**src/rtl/sprite_pkg.sv**
```systemverilog
// sprite_pkg
// Shared definitions for the sprite pixel engine:
//   - default parameter values for the engine
//   - sprite_attr_t: one sprite's on-screen attributes (en, x, y, frame, flip, anim)
//   - sprite_image(): builds the palette-index ROM image for a given geometry
//   - ROM_IMAGE_DEF: the ROM image at the default geometry
// ROM layout: FRAMES*SPR_H words of SPR_W*BPP bits, word = frame*SPR_H + row,
// pixel c of a word at bits [c*BPP +: BPP] (column 0 at the LSBs).
package sprite_pkg;

    localparam int SPR_W_DEF    = 16;
    localparam int SPR_H_DEF    = 16;
    localparam int BPP_DEF      = 2;
    localparam int FRAMES_DEF   = 4;
    localparam int COORD_W_DEF  = 10;
    localparam int ANIM_DIV_DEF = 8;
    localparam int FRAME_W_DEF  = (FRAMES_DEF > 1) ? $clog2(FRAMES_DEF) : 1;

    // Upper bound on the generated image; larger geometries are truncated.
    localparam int ROM_MAX_BITS = 16384;
    localparam int ROM_BITS_DEF = FRAMES_DEF * SPR_H_DEF * SPR_W_DEF * BPP_DEF;

    typedef struct packed {
        logic                   en;
        logic [COORD_W_DEF-1:0] x;
        logic [COORD_W_DEF-1:0] y;
        logic [FRAME_W_DEF-1:0] frame;
        logic                   flip;
        logic                   anim;
    } sprite_attr_t;

    // Sprite artwork: pixel(frame, row, col) = (col + 2*row + 3*frame + 1) mod 2^bpp.
    // Gives diagonal stripes with transparent pixels and a different phase per frame.
    function automatic logic [ROM_MAX_BITS-1:0] sprite_image(input int w, input int h,
                                                             input int bpp, input int frames);
        logic [ROM_MAX_BITS-1:0] img;
        int                      val;
        int                      base;
        img = '0;
        for (int f = 0; f < frames; f++) begin
            for (int r = 0; r < h; r++) begin
                for (int c = 0; c < w; c++) begin
                    val  = c + 2 * r + 3 * f + 1;
                    base = ((f * h + r) * w + c) * bpp;
                    for (int b = 0; b < bpp; b++) begin
                        if (base + b < ROM_MAX_BITS) begin
                            img[base + b] = val[b];
                        end else begin
                            img = img;
                        end
                    end
                end
            end
        end
        return img;
    endfunction

    localparam logic [ROM_BITS_DEF-1:0] ROM_IMAGE_DEF =
        ROM_BITS_DEF'(sprite_image(SPR_W_DEF, SPR_H_DEF, BPP_DEF, FRAMES_DEF));

endpackage

```
**src/rtl/sprite_if.sv**
```systemverilog
// sprite_if
// Bundles the sprite engine's handshake and bus signals.
//   vsync_pulse                      frame-start strobe
//   attr_valid/attr_ready + attr_*   attribute write handshake
//   pix_valid, pix_x, pix_y          per-pixel query from the scan path
//   out_valid, pal, hit              lookup result to the colour mapper
// master: the side that drives attributes and queries; slave: the engine.
interface sprite_if
    import sprite_pkg::*;
#(
    parameter int COORD_W = COORD_W_DEF,
    parameter int FW      = FRAME_W_DEF,
    parameter int BPP     = BPP_DEF
);
    logic               vsync_pulse;
    logic               attr_valid;
    logic               attr_ready;
    logic               attr_en;
    logic [COORD_W-1:0] attr_x;
    logic [COORD_W-1:0] attr_y;
    logic [FW-1:0]      attr_frame;
    logic               attr_flip;
    logic               attr_anim;
    logic               pix_valid;
    logic [COORD_W-1:0] pix_x;
    logic [COORD_W-1:0] pix_y;
    logic               out_valid;
    logic [BPP-1:0]     pal;
    logic               hit;

    modport master (
        output vsync_pulse, attr_valid, attr_en, attr_x, attr_y, attr_frame,
               attr_flip, attr_anim, pix_valid, pix_x, pix_y,
        input  attr_ready, out_valid, pal, hit
    );

    modport slave (
        input  vsync_pulse, attr_valid, attr_en, attr_x, attr_y, attr_frame,
               attr_flip, attr_anim, pix_valid, pix_x, pix_y,
        output attr_ready, out_valid, pal, hit
    );
endinterface

```
**src/rtl/sprite_rom.sv**
```systemverilog
// sprite_rom
// Read-only sprite memory with a one-cycle synchronous read.
//   clk   in   clock
//   addr  in   word address
//   data  out  word read at the previous clock edge
// The output register carries no reset so the array maps onto block RAM or
// LUT ROM; the engine qualifies the data with its own reset-cleared flags.
module sprite_rom #(
    parameter int                       DEPTH = 64,
    parameter int                       WIDTH = 32,
    parameter int                       AW    = (DEPTH > 1) ? $clog2(DEPTH) : 1,
    parameter logic [DEPTH*WIDTH-1:0]   IMAGE = '0
) (
    input  logic             clk,
    input  logic [AW-1:0]    addr,
    output logic [WIDTH-1:0] data
);
    logic [WIDTH-1:0] rom_s [DEPTH];
    logic [WIDTH-1:0] data_d;
    logic [WIDTH-1:0] data_q;

    for (genvar i = 0; i < DEPTH; i++) begin : g_word
        assign rom_s[i] = IMAGE[i*WIDTH +: WIDTH];
    end

    // Word selection for the next read.
    always_comb begin
        data_d = rom_s[addr];
    end

    // Synchronous read register.
    always_ff @(posedge clk) begin
        data_q <= data_d;
    end

    assign data = data_q;
endmodule

```
**src/rtl/sprite_engine.sv**
```systemverilog
// sprite_engine
// One-sprite pixel engine. Holds shadow/active attribute registers with a
// vsync-synchronised commit, runs a self-timed animation frame offset, and
// answers pixel queries through a 2-stage pipeline (bounds/flip/address,
// then synchronous ROM read with output mux).
//   Clk    in   system clock
//   Reset  in   asynchronous active-high reset
//   bus    sprite_if.slave: attribute handshake, queries, results
module sprite_engine
    import sprite_pkg::*;
#(
    parameter int SPR_W    = SPR_W_DEF,
    parameter int SPR_H    = SPR_H_DEF,
    parameter int BPP      = BPP_DEF,
    parameter int FRAMES   = FRAMES_DEF,
    parameter int COORD_W  = COORD_W_DEF,
    parameter int ANIM_DIV = ANIM_DIV_DEF
) (
    input  logic     Clk,
    input  logic     Reset,
    sprite_if.slave  bus
);
    localparam int FW       = (FRAMES > 1) ? $clog2(FRAMES) : 1;
    localparam int CW       = $clog2(SPR_W);
    localparam int RW       = $clog2(SPR_H);
    localparam int DEPTH    = FRAMES * SPR_H;
    localparam int AW       = (DEPTH > 1) ? $clog2(DEPTH) : 1;
    localparam int WW       = SPR_W * BPP;
    localparam int CNT_W    = (ANIM_DIV > 1) ? $clog2(ANIM_DIV) : 1;
    localparam int DW       = COORD_W + 1;
    localparam int ROM_BITS = DEPTH * WW;
    localparam logic [ROM_BITS-1:0] ROM_IMAGE =
        ROM_BITS'(sprite_image(SPR_W, SPR_H, BPP, FRAMES));

    // Attribute and animation state
    sprite_attr_t     shadow_d, shadow_q;
    logic             shadow_full_d, shadow_full_q;
    sprite_attr_t     active_d, active_q;
    logic [CNT_W-1:0] anim_cnt_d, anim_cnt_q;
    logic [FW-1:0]    anim_off_d, anim_off_q;
    sprite_attr_t     in_attr_s;
    logic             accept_s;

    // Query pipeline
    logic [DW-1:0]    dx_s, dy_s;
    logic             inside_s;
    logic [CW-1:0]    col_s;
    logic [FW-1:0]    eff_frame_s;
    logic [AW-1:0]    addr_s;
    logic             s1_valid_d, s1_valid_q;
    logic             s1_inside_d, s1_inside_q;
    logic [CW-1:0]    s1_col_d, s1_col_q;
    logic [AW-1:0]    s1_addr_d, s1_addr_q;
    logic             s2_valid_d, s2_valid_q;
    logic             s2_inside_d, s2_inside_q;
    logic [CW-1:0]    s2_col_d, s2_col_q;
    logic [WW-1:0]    rom_data_s;
    logic [BPP-1:0]   pixel_s;
    logic [BPP-1:0]   pal_s;
    logic             hit_s;

    // Pack the incoming attribute write into the stored format.
    always_comb begin
        in_attr_s       = '0;
        in_attr_s.en    = bus.attr_en;
        in_attr_s.x     = COORD_W_DEF'(bus.attr_x);
        in_attr_s.y     = COORD_W_DEF'(bus.attr_y);
        in_attr_s.frame = FRAME_W_DEF'(bus.attr_frame);
        in_attr_s.flip  = bus.attr_flip;
        in_attr_s.anim  = bus.attr_anim;
    end

    // Attribute handshake, vsync commit and animation stepping.
    always_comb begin
        shadow_d      = shadow_q;
        shadow_full_d = shadow_full_q;
        active_d      = active_q;
        anim_cnt_d    = anim_cnt_q;
        anim_off_d    = anim_off_q;
        accept_s      = bus.attr_valid && !shadow_full_q;

        if (bus.vsync_pulse && accept_s) begin
            // A write landing on vsync bypasses the shadow entirely.
            active_d      = in_attr_s;
            shadow_full_d = 1'b0;
            anim_cnt_d    = '0;
            anim_off_d    = '0;
        end else if (bus.vsync_pulse && shadow_full_q) begin
            active_d      = shadow_q;
            shadow_full_d = 1'b0;
            anim_cnt_d    = '0;
            anim_off_d    = '0;
        end else begin
            if (accept_s) begin
                shadow_d      = in_attr_s;
                shadow_full_d = 1'b1;
            end else begin
                shadow_d      = shadow_q;
            end

            if (!active_q.anim) begin
                anim_cnt_d = '0;
                anim_off_d = '0;
            end else if (bus.vsync_pulse) begin
                if (anim_cnt_q == CNT_W'(ANIM_DIV - 1)) begin
                    anim_cnt_d = '0;
                    anim_off_d = anim_off_q + FW'(1);
                end else begin
                    anim_cnt_d = anim_cnt_q + CNT_W'(1);
                end
            end else begin
                anim_cnt_d = anim_cnt_q;
            end
        end
    end

    // Stage 1 combinational: bounds test, flipped column and ROM address.
    always_comb begin
        dx_s = {1'b0, COORD_W'(bus.pix_x)} - {1'b0, COORD_W'(active_q.x)};
        dy_s = {1'b0, COORD_W'(bus.pix_y)} - {1'b0, COORD_W'(active_q.y)};
        // Bit COORD_W is the borrow: set when the query lies left of/above the sprite.
        inside_s = active_q.en && !dx_s[COORD_W] && !dy_s[COORD_W]
                   && (dx_s < DW'(SPR_W)) && (dy_s < DW'(SPR_H));
        // SPR_W is a power of 2, so SPR_W-1-dx is the bitwise complement.
        if (active_q.flip) begin
            col_s = ~dx_s[CW-1:0];
        end else begin
            col_s = dx_s[CW-1:0];
        end
        // FRAMES is a power of 2, so the FW-bit add wraps modulo FRAMES.
        if (FRAMES == 1) begin
            eff_frame_s = '0;
        end else begin
            eff_frame_s = FW'(active_q.frame) + anim_off_q;
        end
        addr_s = AW'({eff_frame_s, dy_s[RW-1:0]});
    end

    // Next-state for both pipeline stages.
    always_comb begin
        s1_valid_d  = bus.pix_valid;
        s1_inside_d = inside_s;
        s1_col_d    = col_s;
        s1_addr_d   = addr_s;
        s2_valid_d  = s1_valid_q;
        s2_inside_d = s1_inside_q;
        s2_col_d    = s1_col_q;
    end

    // State registers for attributes, animation and pipeline flags.
    always_ff @(posedge Clk or posedge Reset) begin
        if (Reset) begin
            shadow_q      <= '0;
            shadow_full_q <= 1'b0;
            active_q      <= '0;
            anim_cnt_q    <= '0;
            anim_off_q    <= '0;
            s1_valid_q    <= 1'b0;
            s1_inside_q   <= 1'b0;
            s1_col_q      <= '0;
            s1_addr_q     <= '0;
            s2_valid_q    <= 1'b0;
            s2_inside_q   <= 1'b0;
            s2_col_q      <= '0;
        end else begin
            shadow_q      <= shadow_d;
            shadow_full_q <= shadow_full_d;
            active_q      <= active_d;
            anim_cnt_q    <= anim_cnt_d;
            anim_off_q    <= anim_off_d;
            s1_valid_q    <= s1_valid_d;
            s1_inside_q   <= s1_inside_d;
            s1_col_q      <= s1_col_d;
            s1_addr_q     <= s1_addr_d;
            s2_valid_q    <= s2_valid_d;
            s2_inside_q   <= s2_inside_d;
            s2_col_q      <= s2_col_d;
        end
    end

    sprite_rom #(
        .DEPTH (DEPTH),
        .WIDTH (WW),
        .AW    (AW),
        .IMAGE (ROM_IMAGE)
    ) u_rom (
        .clk  (Clk),
        .addr (s1_addr_q),
        .data (rom_data_s)
    );

    // Stage 2: pick the column out of the ROM word and gate by the stage flags.
    always_comb begin
        pixel_s = '0;
        for (int c = 0; c < SPR_W; c++) begin
            if (s2_col_q == CW'(c)) begin
                pixel_s = rom_data_s[c*BPP +: BPP];
            end else begin
                pixel_s = pixel_s;
            end
        end
        if (s2_valid_q && s2_inside_q) begin
            pal_s = pixel_s;
        end else begin
            pal_s = '0;
        end
        hit_s = (pal_s != '0);
    end

    assign bus.attr_ready = !shadow_full_q;
    assign bus.out_valid  = s2_valid_q;
    assign bus.pal        = pal_s;
    assign bus.hit        = hit_s;
endmodule
```
**src/flat_wrapper.sv**
```systemverilog
// flat-port wrapper written by rule: the top's interface ports become plain ports
module sprite_engine_flat import sprite_pkg::*;
#(
    parameter int SPR_W    = SPR_W_DEF,
    parameter int SPR_H    = SPR_H_DEF,
    parameter int BPP      = BPP_DEF,
    parameter int FRAMES   = FRAMES_DEF,
    parameter int COORD_W  = COORD_W_DEF,
    parameter int ANIM_DIV = ANIM_DIV_DEF
)
  (Clk, Reset, bus_vsync_pulse, bus_attr_valid, bus_attr_en, bus_attr_x, bus_attr_y, bus_attr_frame, bus_attr_flip, bus_attr_anim, bus_pix_valid, bus_pix_x, bus_pix_y, bus_attr_ready, bus_out_valid, bus_pal, bus_hit);
  sprite_if #(.COORD_W(COORD_W), .BPP(BPP)) bus_i ();
  input  logic Clk;
  input  logic Reset;
  input wire logic [$bits(bus_i.vsync_pulse)-1:0] bus_vsync_pulse;
  input wire logic [$bits(bus_i.attr_valid)-1:0] bus_attr_valid;
  input wire logic [$bits(bus_i.attr_en)-1:0] bus_attr_en;
  input wire logic [$bits(bus_i.attr_x)-1:0] bus_attr_x;
  input wire logic [$bits(bus_i.attr_y)-1:0] bus_attr_y;
  input wire logic [$bits(bus_i.attr_frame)-1:0] bus_attr_frame;
  input wire logic [$bits(bus_i.attr_flip)-1:0] bus_attr_flip;
  input wire logic [$bits(bus_i.attr_anim)-1:0] bus_attr_anim;
  input wire logic [$bits(bus_i.pix_valid)-1:0] bus_pix_valid;
  input wire logic [$bits(bus_i.pix_x)-1:0] bus_pix_x;
  input wire logic [$bits(bus_i.pix_y)-1:0] bus_pix_y;
  output wire logic [$bits(bus_i.attr_ready)-1:0] bus_attr_ready;
  output wire logic [$bits(bus_i.out_valid)-1:0] bus_out_valid;
  output wire logic [$bits(bus_i.pal)-1:0] bus_pal;
  output wire logic [$bits(bus_i.hit)-1:0] bus_hit;
  assign bus_i.vsync_pulse = bus_vsync_pulse;
  assign bus_i.attr_valid = bus_attr_valid;
  assign bus_i.attr_en = bus_attr_en;
  assign bus_i.attr_x = bus_attr_x;
  assign bus_i.attr_y = bus_attr_y;
  assign bus_i.attr_frame = bus_attr_frame;
  assign bus_i.attr_flip = bus_attr_flip;
  assign bus_i.attr_anim = bus_attr_anim;
  assign bus_i.pix_valid = bus_pix_valid;
  assign bus_i.pix_x = bus_pix_x;
  assign bus_i.pix_y = bus_pix_y;
  assign bus_attr_ready = bus_i.attr_ready;
  assign bus_out_valid = bus_i.out_valid;
  assign bus_pal = bus_i.pal;
  assign bus_hit = bus_i.hit;
  sprite_engine #(.SPR_W(SPR_W), .SPR_H(SPR_H), .BPP(BPP), .FRAMES(FRAMES), .COORD_W(COORD_W), .ANIM_DIV(ANIM_DIV)) u_core (.Clk(Clk), .Reset(Reset), .bus(bus_i));
endmodule
```
**config.mk**
```make
export PLATFORM = asap7
export DESIGN_NAME = sprite_engine_flat
export DESIGN_NICKNAME = d
export VERILOG_FILES = /design/src/rtl/sprite_pkg.sv /design/src/rtl/sprite_if.sv /design/src/rtl/sprite_rom.sv /design/src/rtl/sprite_engine.sv /design/src/flat_wrapper.sv
export SDC_FILE = /design/constraint.sdc
export NUM_CORES = 1
export LEC_CHECK = 0
export ABC_AREA = 1
export BUFFER_PORTS_ARGS = -buffer_cell BUFx2_ASAP7_75t_R
export CORE_MARGIN = 1
export CORE_UTILIZATION = 53
export CORNER = TC
export DETAILED_ROUTE_END_ITERATION = 12
export PLACE_DENSITY_LB_ADDON = 0.3
export SETUP_SLACK_MARGIN = 20.0
export SYNTH_ARGS = -nofsm -noshare
export SYNTH_HDL_FRONTEND = slang
export SYNTH_SLANG_ARGS = --single-unit
```
**constraint.sdc**
```tcl
# times in ps, capacitances in fF
create_clock -name Clk -period 360 [get_ports Clk]
set_input_delay 18 -clock Clk [delete_from_list [all_inputs] [get_ports Clk]]
set_output_delay 18 -clock Clk [all_outputs]
set_load 3 [all_outputs]
```
# [Word level (Yosys, flattened, before mapping)]
# Memory sizes are Yosys's and may differ from the RTL's. A register that Yosys moved wholly into a read port is not among the register bits.
# Cells that the tools add are included.
[classes] eq_ne=18 order_cmp=2 n_bitwise=4 add_sub_neg=5 n_reduce_logical=17 mux=33
[op_table] operator="$mux 25" count=2
[op_table] operator="$mux 2" count=22
[op_table] operator="$eq 4x4->1 const B" count=8
[op_table] operator="$lt 11x5->1 const B" count=2
[op_table] operator="$sub 10x10->11" count=2
[op_table] operator="$eq 4x3->1 const B" count=4
[op_table] operator="$mux 3" count=5
[op_table] operator="$eq 4x2->1 const B" count=2
[op_table] operator="$logic_and 1x1->1" count=8
[op_table] operator="$ne 4x4->1 const B" count=2
[op_table] operator="$not 6->7" count=1
[op_table] operator="$eq 4x1->1 const B" count=1
[op_table] operator="$logic_not 4->1" count=1
[op_table] operator="$mux 4" count=1
[op_table] operator="$not 4->4" count=1
[op_table] operator="$reduce_bool 2->1" count=2
[op_table] operator="$add 3x1->3 const B" count=1
[op_table] operator="$eq 3x3->1 const B" count=1
[op_table] operator="$logic_not 1->1" count=3
[op_table] operator="$mux 1" count=3
[op_table] operator="$reduce_and 3->1" count=1
[op_table] operator="$reduce_bool 3->1" count=1
[op_table] operator="$add 2x1->2 const B" count=1
[op_table] operator="$add 2x2->2" count=1
[op_table] operator="other kinds (2)" count=3
[word_totals] input_bits=50 romBits=2048 n_memories=1 word_cells=102 ff_bits=74
[memory_table] memory="(name not given)" words=64 word_bits=32 rd=1 rd_ports_with_merged_regs=1 write_ports=0 line="sprite_rom.sv:28" text="data_d = rom_s[addr];"

# [Depth between registers and ports, before layout]
# Gate-level depths: netlist (run 1).
[depth] word_depth=19 mapped_depth=15 depth_no_buf=15

# [Modules after synthesis]
# A second synthesis (run 1) with hierarchy kept.
[hier_totals] cells_unflattened=534 hier_area_um2=71.048
[by_module_without_submodules] module="sprite_engine" cells_each=491 n_inst=1 area_per_inst_um2=66.543 seq_area_each_um2=28.052
[by_module_without_submodules] module="sprite_rom" cells_each=43 n_inst=1 area_per_inst_um2=4.505 seq_area_each_um2=1.750

# [Worst setup path before layout (run 1)]
# Ideal clock, no wire load.
[synth_timing] path_type="register -> register" startpoint="register u_core.active_q[4] (netlist name)" endpoint="register u_core.s1_inside_q" required_ps=336.3 path_slack_ps=-24.2 path_stages_with_launch=16 t_arrival_ps=360.4 path_cell_list="DFFASRHQNx1 OA22x2 OA22x2 AO221x1 OA21x2 FAx1 INVx1 FAx1 INVx1 NAND2x1 AOI21x1 NAND2x1 NAND2x1 NOR3x1 NAND3x1 NOR3x1"
[synth_between] elab_chain_len=5
[synth_rtl] item="start, declared" line="sprite_engine.sv:38" text="sprite_attr_t active_d, active_q;"
[synth_rtl] item="start signal, assigned" line="sprite_engine.sv:168" text="active_q <= active_d;"
[synth_rtl] item="$sub 10x10->11 *" line="sprite_engine.sv:120" text="dy_s = {1'b0, COORD_W'(bus.pix_y)} - {1'b0, COORD_W'(active_q.y)};"
[synth_rtl] item="parallel branches: the longest is 3 deep, another holds $lt 11x5->1"
[synth_rtl] item="$logic_and 1x1->1 *" line="sprite_engine.sv:123" text="&& (dx_s < DW'(SPR_W)) && (dy_s < DW'(SPR_H));"
[synth_rtl] item="net u_core.inside_s" line="sprite_engine.sv:46" text="logic inside_s;"
[synth_rtl] item="end signal, assigned" line="sprite_engine.sv:172" text="s1_inside_q <= s1_inside_d;"
[synth_rtl] item="end, declared" line="sprite_engine.sv:51" text="logic s1_inside_d, s1_inside_q;"
# Mark *: on every way through the listed nets, which the timed path passes.
# A chain may end at the register's enable or synchronous reset.

# [Final worst setup path (run 1)]
[layout_timing] startpoint="register u_core.active_q[5] (netlist name)" endpoint="register u_core.s1_inside_q"
# Same word-level chain as after synthesis.

==> results of run 1 <==
## cells in the mapped netlist, drive strengths merged (6+ instances only)
cell	count	area (sq um)
OAI22	24	3.499
AOI21	15	1.750
BUF	15	1.166
AND2	13	1.137
NOR2	75	6.619
OA21	6	0.6124
INV	88	3.937
XOR2	15	2.435
DFFASRHQN	67	25.40
OAI21	10	1.166
DFFHQN	6	1.750
NAND2	25	2.304
AO21	57	4.986
## worst register-to-register path, stage by stage, from the launching register on
cell and delay [ps]:
DFFASRHQNx1 72, OA22x2 31, OA22x2 24, AO221x1 31, OA21x2 20, FAx1 26
INVx1 20, FAx1 24, INVx1 26, NAND2x1 21, AOI21x1 12, NAND2x1 14
NAND2x1 12, NOR3x1 17, NAND3x1 13, NOR3x1 12
## worst paths after layout
kind / start / end / depth (start not counted)
worst max-delay path: u_core.active_q[5] / u_core.s1_inside_q / 15
worst min-delay path: Reset / u_core.shadow_q[10] / 3
worst max register to register: u_core.active_q[5] / u_core.s1_inside_q / 15
worst min register to register: u_core.s1_valid_q / u_core.bus.out_valid / 1
max in group asynchronous: Reset / u_core.active_q[2] / 3
min in group Clk: bus_pix_x[6] / u_core.s1_inside_q / 6
## cells by family (layout without fill, tap and decap cells)
| logic type | count (synthesis) | count (layout) |
|---|---|---|
| AO/OA/AOI/OAI | 116 | 116 |
| XOR/XNOR | 19 | 19 |
| adder cells (fa/ha/maj) | 4 | 4 |
| buffers and inverters | 103 | 239 |
| flip-flops | 73 | 73 |
| other | 1 | 67 |
| AND/OR/NAND/NOR | 125 | 125 |
## repair_timing
action	4_1_cts	5_1_grt
gates resized for setup	0	0
hold endpoints to repair	57	6
setup endpoints to repair	1	1
hold buffers	65	5
## stage by stage
| stage | setup TNS [ps] | cells | area, sq um |
|---|---|---|---|
| 2_1_floorplan | -24.19 | 507 | 63.01 |
| 3_3_place_gp | -18.88 | 635 | 69.15 |
| 3_5_place_dp | -27.33 | 635 | 69.15 |
| 4_1_cts | -35.59 | 716 | 76.27 |
| 5_1_grt | -49.89 | 721 | 76.63 |
| 6_report | -33.91 | 721 | 76.63 |
## state kept, by name (all words and copies together), names as in the netlist
signal / flops
u_core.s2_inside_q: 1
u_core.shadow_q: 25
u_core.anim_cnt_q: 3
u_core.s1_addr_q: 3
u_core.bus.out_valid: 1
u_core.anim_off_q: 2
u_core.active_q: 25
u_core.s1_col_q: 2
u_core.u_rom.data: 6
u_core.s1_inside_q: 1
u_core.s2_col_q: 2
u_core.s1_valid_q: 1
u_core.shadow_full_q: 1
## per-layer routing
metal / part of all wire [%] / routed length [um] / GRT usage, %
M6: 0 / 0 / 0
M3: 52 / 547 / 17.72
M4: 8.3 / 88 / 1.939
M5: 3.6 / 38 / 3.118
M2: 37 / 388 / 18.65
M7: 0 / 0 / 0
## cell type report
class / count / share of cell area, %
multi-input cells: 264 / 36.32
well taps: 78 / 2.968
clock buffers: 12 / 2.264
repair buffers: 135 / 13.20
flip-flops and latches: 73 / 35.43
tie cells: 67 / 3.824
clock inverters: 4 / 0.8371
inverters: 88 / 5.156
## where the power goes
group	internal (W)	switching, W	total [W]
logic	0.000125	0.000138	0.000263
registers	0.000263	0.0000336	0.000296
clock network	0.0000991	0.0000968	0.000196
==> reports/qor.csv, run 1 <==
stage;metric;value;unit
grt;track_usage;8.453;%
sta;min_period;393.9;ps
grt;grt_pass1_wl;1807;um
worst_setup_path;start_kind;flip-flop;
cts;htreeDepth;3;
sta;fin_skew;6.754;ps
cts;clock_path_buffers;2;
cts;clock-sinks;73;
floorplan;start_util;53.95;%
floorplan;die_area;160.0;sq um
sta;slew_headroom;28.84;%
power_and_ir_drop;p_per_area;9849;nW/um^2
finish;final-seq-area;27.15;sq um
finish;most-common-layout-cells;BUFx2, INVx1, NOR2x1;
worst_setup_path;cpMostUsedCell;NAND2x1;
worst_setup_path;cp.required;408;ps
yosys;yosysSeqAreaShare;45.15;%
floorplan;die_x;12.65;um
yosys;synth_xor_area_share;5.141;%
floorplan;design.core.area;111.5;sq um
sta;worstMarginPinSlew;227.7;ps
worst_setup_path;critPathCaptureType;flip-flop;
yosys;synth_simple_gate_area_share;18.96;%
sta;fmax;2.539;GHz
min_path;hold_class;in2async;
yosys;synth_top_flop_cell;DFFASRHQNx1;
sta;setup_slack;-33.91;ps
finish;multi_input_area;27.83;sq um
yosys;synth_compound_area_share;20.95;%
cts;cts_setup_buffers;0;
route;dr.pass1.iters;4;
sta;fin_crit_sh;109.4;%
cts;cts_tree;built;
worst_setup_path;cp_max_fo;3;
worst_setup_path;path_class;reg2reg;
route;drc;0;
yosys;netlist_instances;441;
yosys;synthArstFlopShare;91.78;%
placed_design;hpwl;735.1;um
placed_design;io_buffers;54;
worst_setup_path;path_buf_inv;2;
route;ant_nets;0;
sta;hold_viol;11;
finish;fin_util;68.76;%
finish;final_common_cell;BUFx2;
yosys;syn_area;60.13;sq um
run_status;failed_checks;negative hold slack, negative setup slack;
finish;layout-drive-gt1-share;31.57;%
cts;cts_root_buf;BUFx2;
route;wl_per_cell;1.473;um
sta;slew_violations;0;
route;drt-initial-drc-count;92;
worst_setup_path;cp.arrival;442;ps
route;via_per_inst;5.925;
cts;cts_made_buffers;9;
run;maxCapViolCount;0;
worst_setup_path;slowest_delay;72;ps
finish;insertedDiodeCount;0;
yosys;avgSynthCellArea;0.1363;sq um
yosys;synth_comb_area_leader;compound AO/OA/AOI/OAI gates;
finish;syn_to_final_growth;27.45;%
placed_design;gp_congestion;0.5349;
worst_setup_path;cp_slowest_cell;DFFASRHQNx1;
finish;n_fill_cell;588;
power_and_ir_drop;p_leak;48.33;nW
sta;rsz0062_at_grt;yes;
grt;grt_start_max_net_pins;68;
route;vias;4272;
yosys;synthAdderAreaFrac;1.237;%
yosys;yosys_warnings;1;
power_and_ir_drop;total_power;0.0007548;W
floorplan;rows;39;
yosys;ys_ff_latch;73;
grt;gr-total-overflow;0;
finish;final_nets;691;
yosys;synth.distinct_cells;30;
sta;setup_viol;1;
floorplan;ios;55;
cts;clk_latency;68;ps
cts;clk_pin_slew;43;ps
worst_setup_path;worstPathCellList;OA22x2 > OA22x2 > AO221x1 > OA21x2 > FAx1 > INVx1 > FAx1 > INVx1 > NAND2x1 > AOI21x1 > NAND2x1 > NAND2x1 > NOR3x1 > NAND3x1 > NOR3x1;
power_and_ir_drop;vdd_ir_drop_max;4522;uV
worst_setup_path;crit_family;compound AO/OA/AOI/OAI gates;
placed_design;place_worst_setup_slack;-27.33;ps
floorplan;die_h;12.65;um
grt;grt_pass1_vias;4237;
route;wirelength;1062;um
run_status;status;complete, but fails checks;
sta;whs;-5.558;ps
worst_setup_path;r2r_slack;-34;ps
Note: power is estimated with default switching activity, not from simulation.
==> inputs of run 2 (changes only) <==
- CORE_ASPECT_RATIO: default -> 0.7
==> run 2 against run 1 <==
Net effect:
- the flow finishes with violations (negative setup slack)
- clock skew fell by 2.5 ps
- worst setup slack got worse by 3.6 ps
- hold slack improved by 9.5 ps
- non-clock buffer count fell by 29
- clock-buffer cell count is 1 higher
==> reports/qor.csv, run 2 (synthesized netlist as in run 1, its figures left out) <==
stage;metric;value;unit
floorplan;die_x;14.73;um
floorplan;design.core.area;109.6;sq um
finish;most-common-layout-cells;BUFx2, INVx1, NOR2x1;
finish;postLayoutCellArea;73.57;sq um
worst_setup_path;slowest_delay;68;ps
floorplan;die_h;10.91;um
power_and_ir_drop;p_per_area;9793;nW/um^2
sta;slew_violations;0;
cts;clk_latency;63;ps
placed_design;hpwl;787.6;um
min_path;hold_class;in2async;
worst_setup_path;cp.required;416;ps
route;wl_per_cell;1.577;um
sta;setup_viol;1;
placed_design;dp.cells;622;
power_and_ir_drop;vdd_ir_drop_max;3025;uV
worst_setup_path;cp_max_fo;3;
finish;fin_util;67.10;%
placed_design;io_buffers;54;
route;vias;4147;
finish;fin_cells;678;
run_status;failed_checks;negative setup slack;
grt;grt_pass1_wl;1783;um
cts;cts_made_buffers;9;
worst_setup_path;path_class;reg2reg;
finish;syn_to_final_growth;22.36;%
sta;hold_viol;0;
route;via_per_inst;6.117;
worst_setup_path;worstPathCellList;OA22x2 > OA22x2 > AO221x1 > OA21x2 > FAx1 > INVx1 > FAx1 > INVx1 > BUFx3 > AOI21x1 > OAI21x1 > NAND3x1 > NOR3x1 > NAND3x1 > NOR3x1;
placed_design;placed_cell_area;68.89;sq um
run_status;status;complete, but fails checks;
cts;clock-sinks;73;
finish;final_common_cell;BUFx2;
cts;htreeDepth;3;
route;wirelength;1069;um
cts;cts_root_buf;BUFx4;
grt;grt_start_max_net_pins;68;
cts;cts_tree;built;
power_and_ir_drop;p_leak;45.91;nW
finish;layout-drive-gt1-share;28.34;%
worst_setup_path;cp.arrival;453;ps
cts;clk_pin_slew;24;ps
placed_design;gp_congestion;0.5560;
route;dr.pass1.iters;4;
sta;min_period;397.5;ps
sta;fin_crit_sh;110.4;%
sta;rsz0062_at_grt;yes;
worst_setup_path;cp_slowest_cell;DFFASRHQNx1;
sta;fmax;2.516;GHz
sta;fin_tns_setup;-37.46;ps
finish;final_nets;662;
route;drt-initial-drc-count;146;
finish;insertedDiodeCount;0;
grt;track_usage;8.611;%
run;maxCapViolCount;0;
route;drc;0;
finish;n_fill_cell;568;
worst_setup_path;critPathCaptureType;flip-flop;
grt;gr-total-overflow;0;
sta;setup_slack;-37.46;ps
cts;clock_path_buffers;2;
floorplan;die_area;160.7;sq um
sta;slew_headroom;24.88;%
floorplan;rows;32;
route;ant_nets;0;
sta;fin_skew;4.280;ps
floorplan;ios;55;
sta;worstMarginPinSlew;240.4;ps
floorplan;start_util;54.84;%
worst_setup_path;start_kind;flip-flop;
grt;grt_pass1_vias;3879;
-- run 2: cell types whose count changed in the layout (fill, tap and decap cells not counted), sizes merged --
cell / before / now
CKINVDC: 1 / 0
BUF: 147 / 119
-- run 2: worst max-delay path, delay by kind of cell (launching register included) --
family / cells / cell delay, ps
fa+ha+maj: 2 / 51
simple gates: 4 / 67
buf+inv: 3 / 72
flops: 1 / 68
compound gates: 6 / 132
-- run 2: path summary, 6_finish.rpt --
kind | from | endpoint | slack (ps) | cells after the start
worst max-delay path | u_core.active_q[5] | u_core.s1_inside_q | -37 | 15
worst min-delay path | Reset | u_core.shadow_q[12] | 4 | 3
worst max register to register | u_core.active_q[5] | u_core.s1_inside_q | -37 | 15
worst min register to register | u_core.s1_inside_q | u_core.s2_inside_q | 44 | 1
max in group asynchronous | Reset | u_core.active_q[10] | 290 | 3
min in group Clk | bus_pix_valid | u_core.s1_valid_q | 6 | 4
-- run 2: area by class of cell --
cell class	count	area (sq um)	area share (%)
inverter	88	3.951	5.371
clock buffer	13	1.473	2.002
tap	64	1.866	2.537
timing repair buffer	106	8.106	11.02
multi-input combinational	264	27.83	37.83
sequential	73	27.15	36.90
tie	67	2.931	3.983
clock inverter	3	0.2624	0.3567
-- run 2: repair_timing --
| item | CTS | global route |
|---|---|---|
| hold endpoints to repair | 55 | 2 |
| hold buffers | 36 | 2 |
| pin swaps | 1 | 1 |
| setup buffers | 2 | 0 |
| endpoints found under the setup margin | 1 | 1 |
| gates resized for setup | 0 | 0 |
-- run 2: through the flow --
stage	hold WS [ps]	worst slack (ps)	total power, W
finish	3.946	-37.46	0.0007205
floorplan	7.624	-24.19	0.0005148
detailed placement	24.17	-34.24	0.0005545
CTS	0.04777	-37.76	0.0007228
global route	0.7540	-57.57	0.0007463
global placement	23.64	-21.34	0.0005488
-- run 2: metal layers --
| layer | wire, um | up-vias | part of all wire, % | global-route usage, % |
|---|---|---|---|---|
| M1 | - | 1634 | - | - |
| M2 | 411 | 2263 | 38 | 20.48 |
| M3 | 504 | 212 | 47 | 16.08 |
| M4 | 115 | 38 | 11 | 3.312 |
| M5 | 37 | 0 | 3.5 | 2.695 |
| M6 | 0 | 0 | 0 | 0 |
| M7 | 0 | - | 0 | 0 |
-- run 2: where the power goes --
part / switching [W] / internal, W / total [W]
logic: 0.000137 / 0.000122 / 0.000258
registers: 0.0000350 / 0.000264 / 0.000299
clock network: 0.0000854 / 0.0000777 / 0.000163
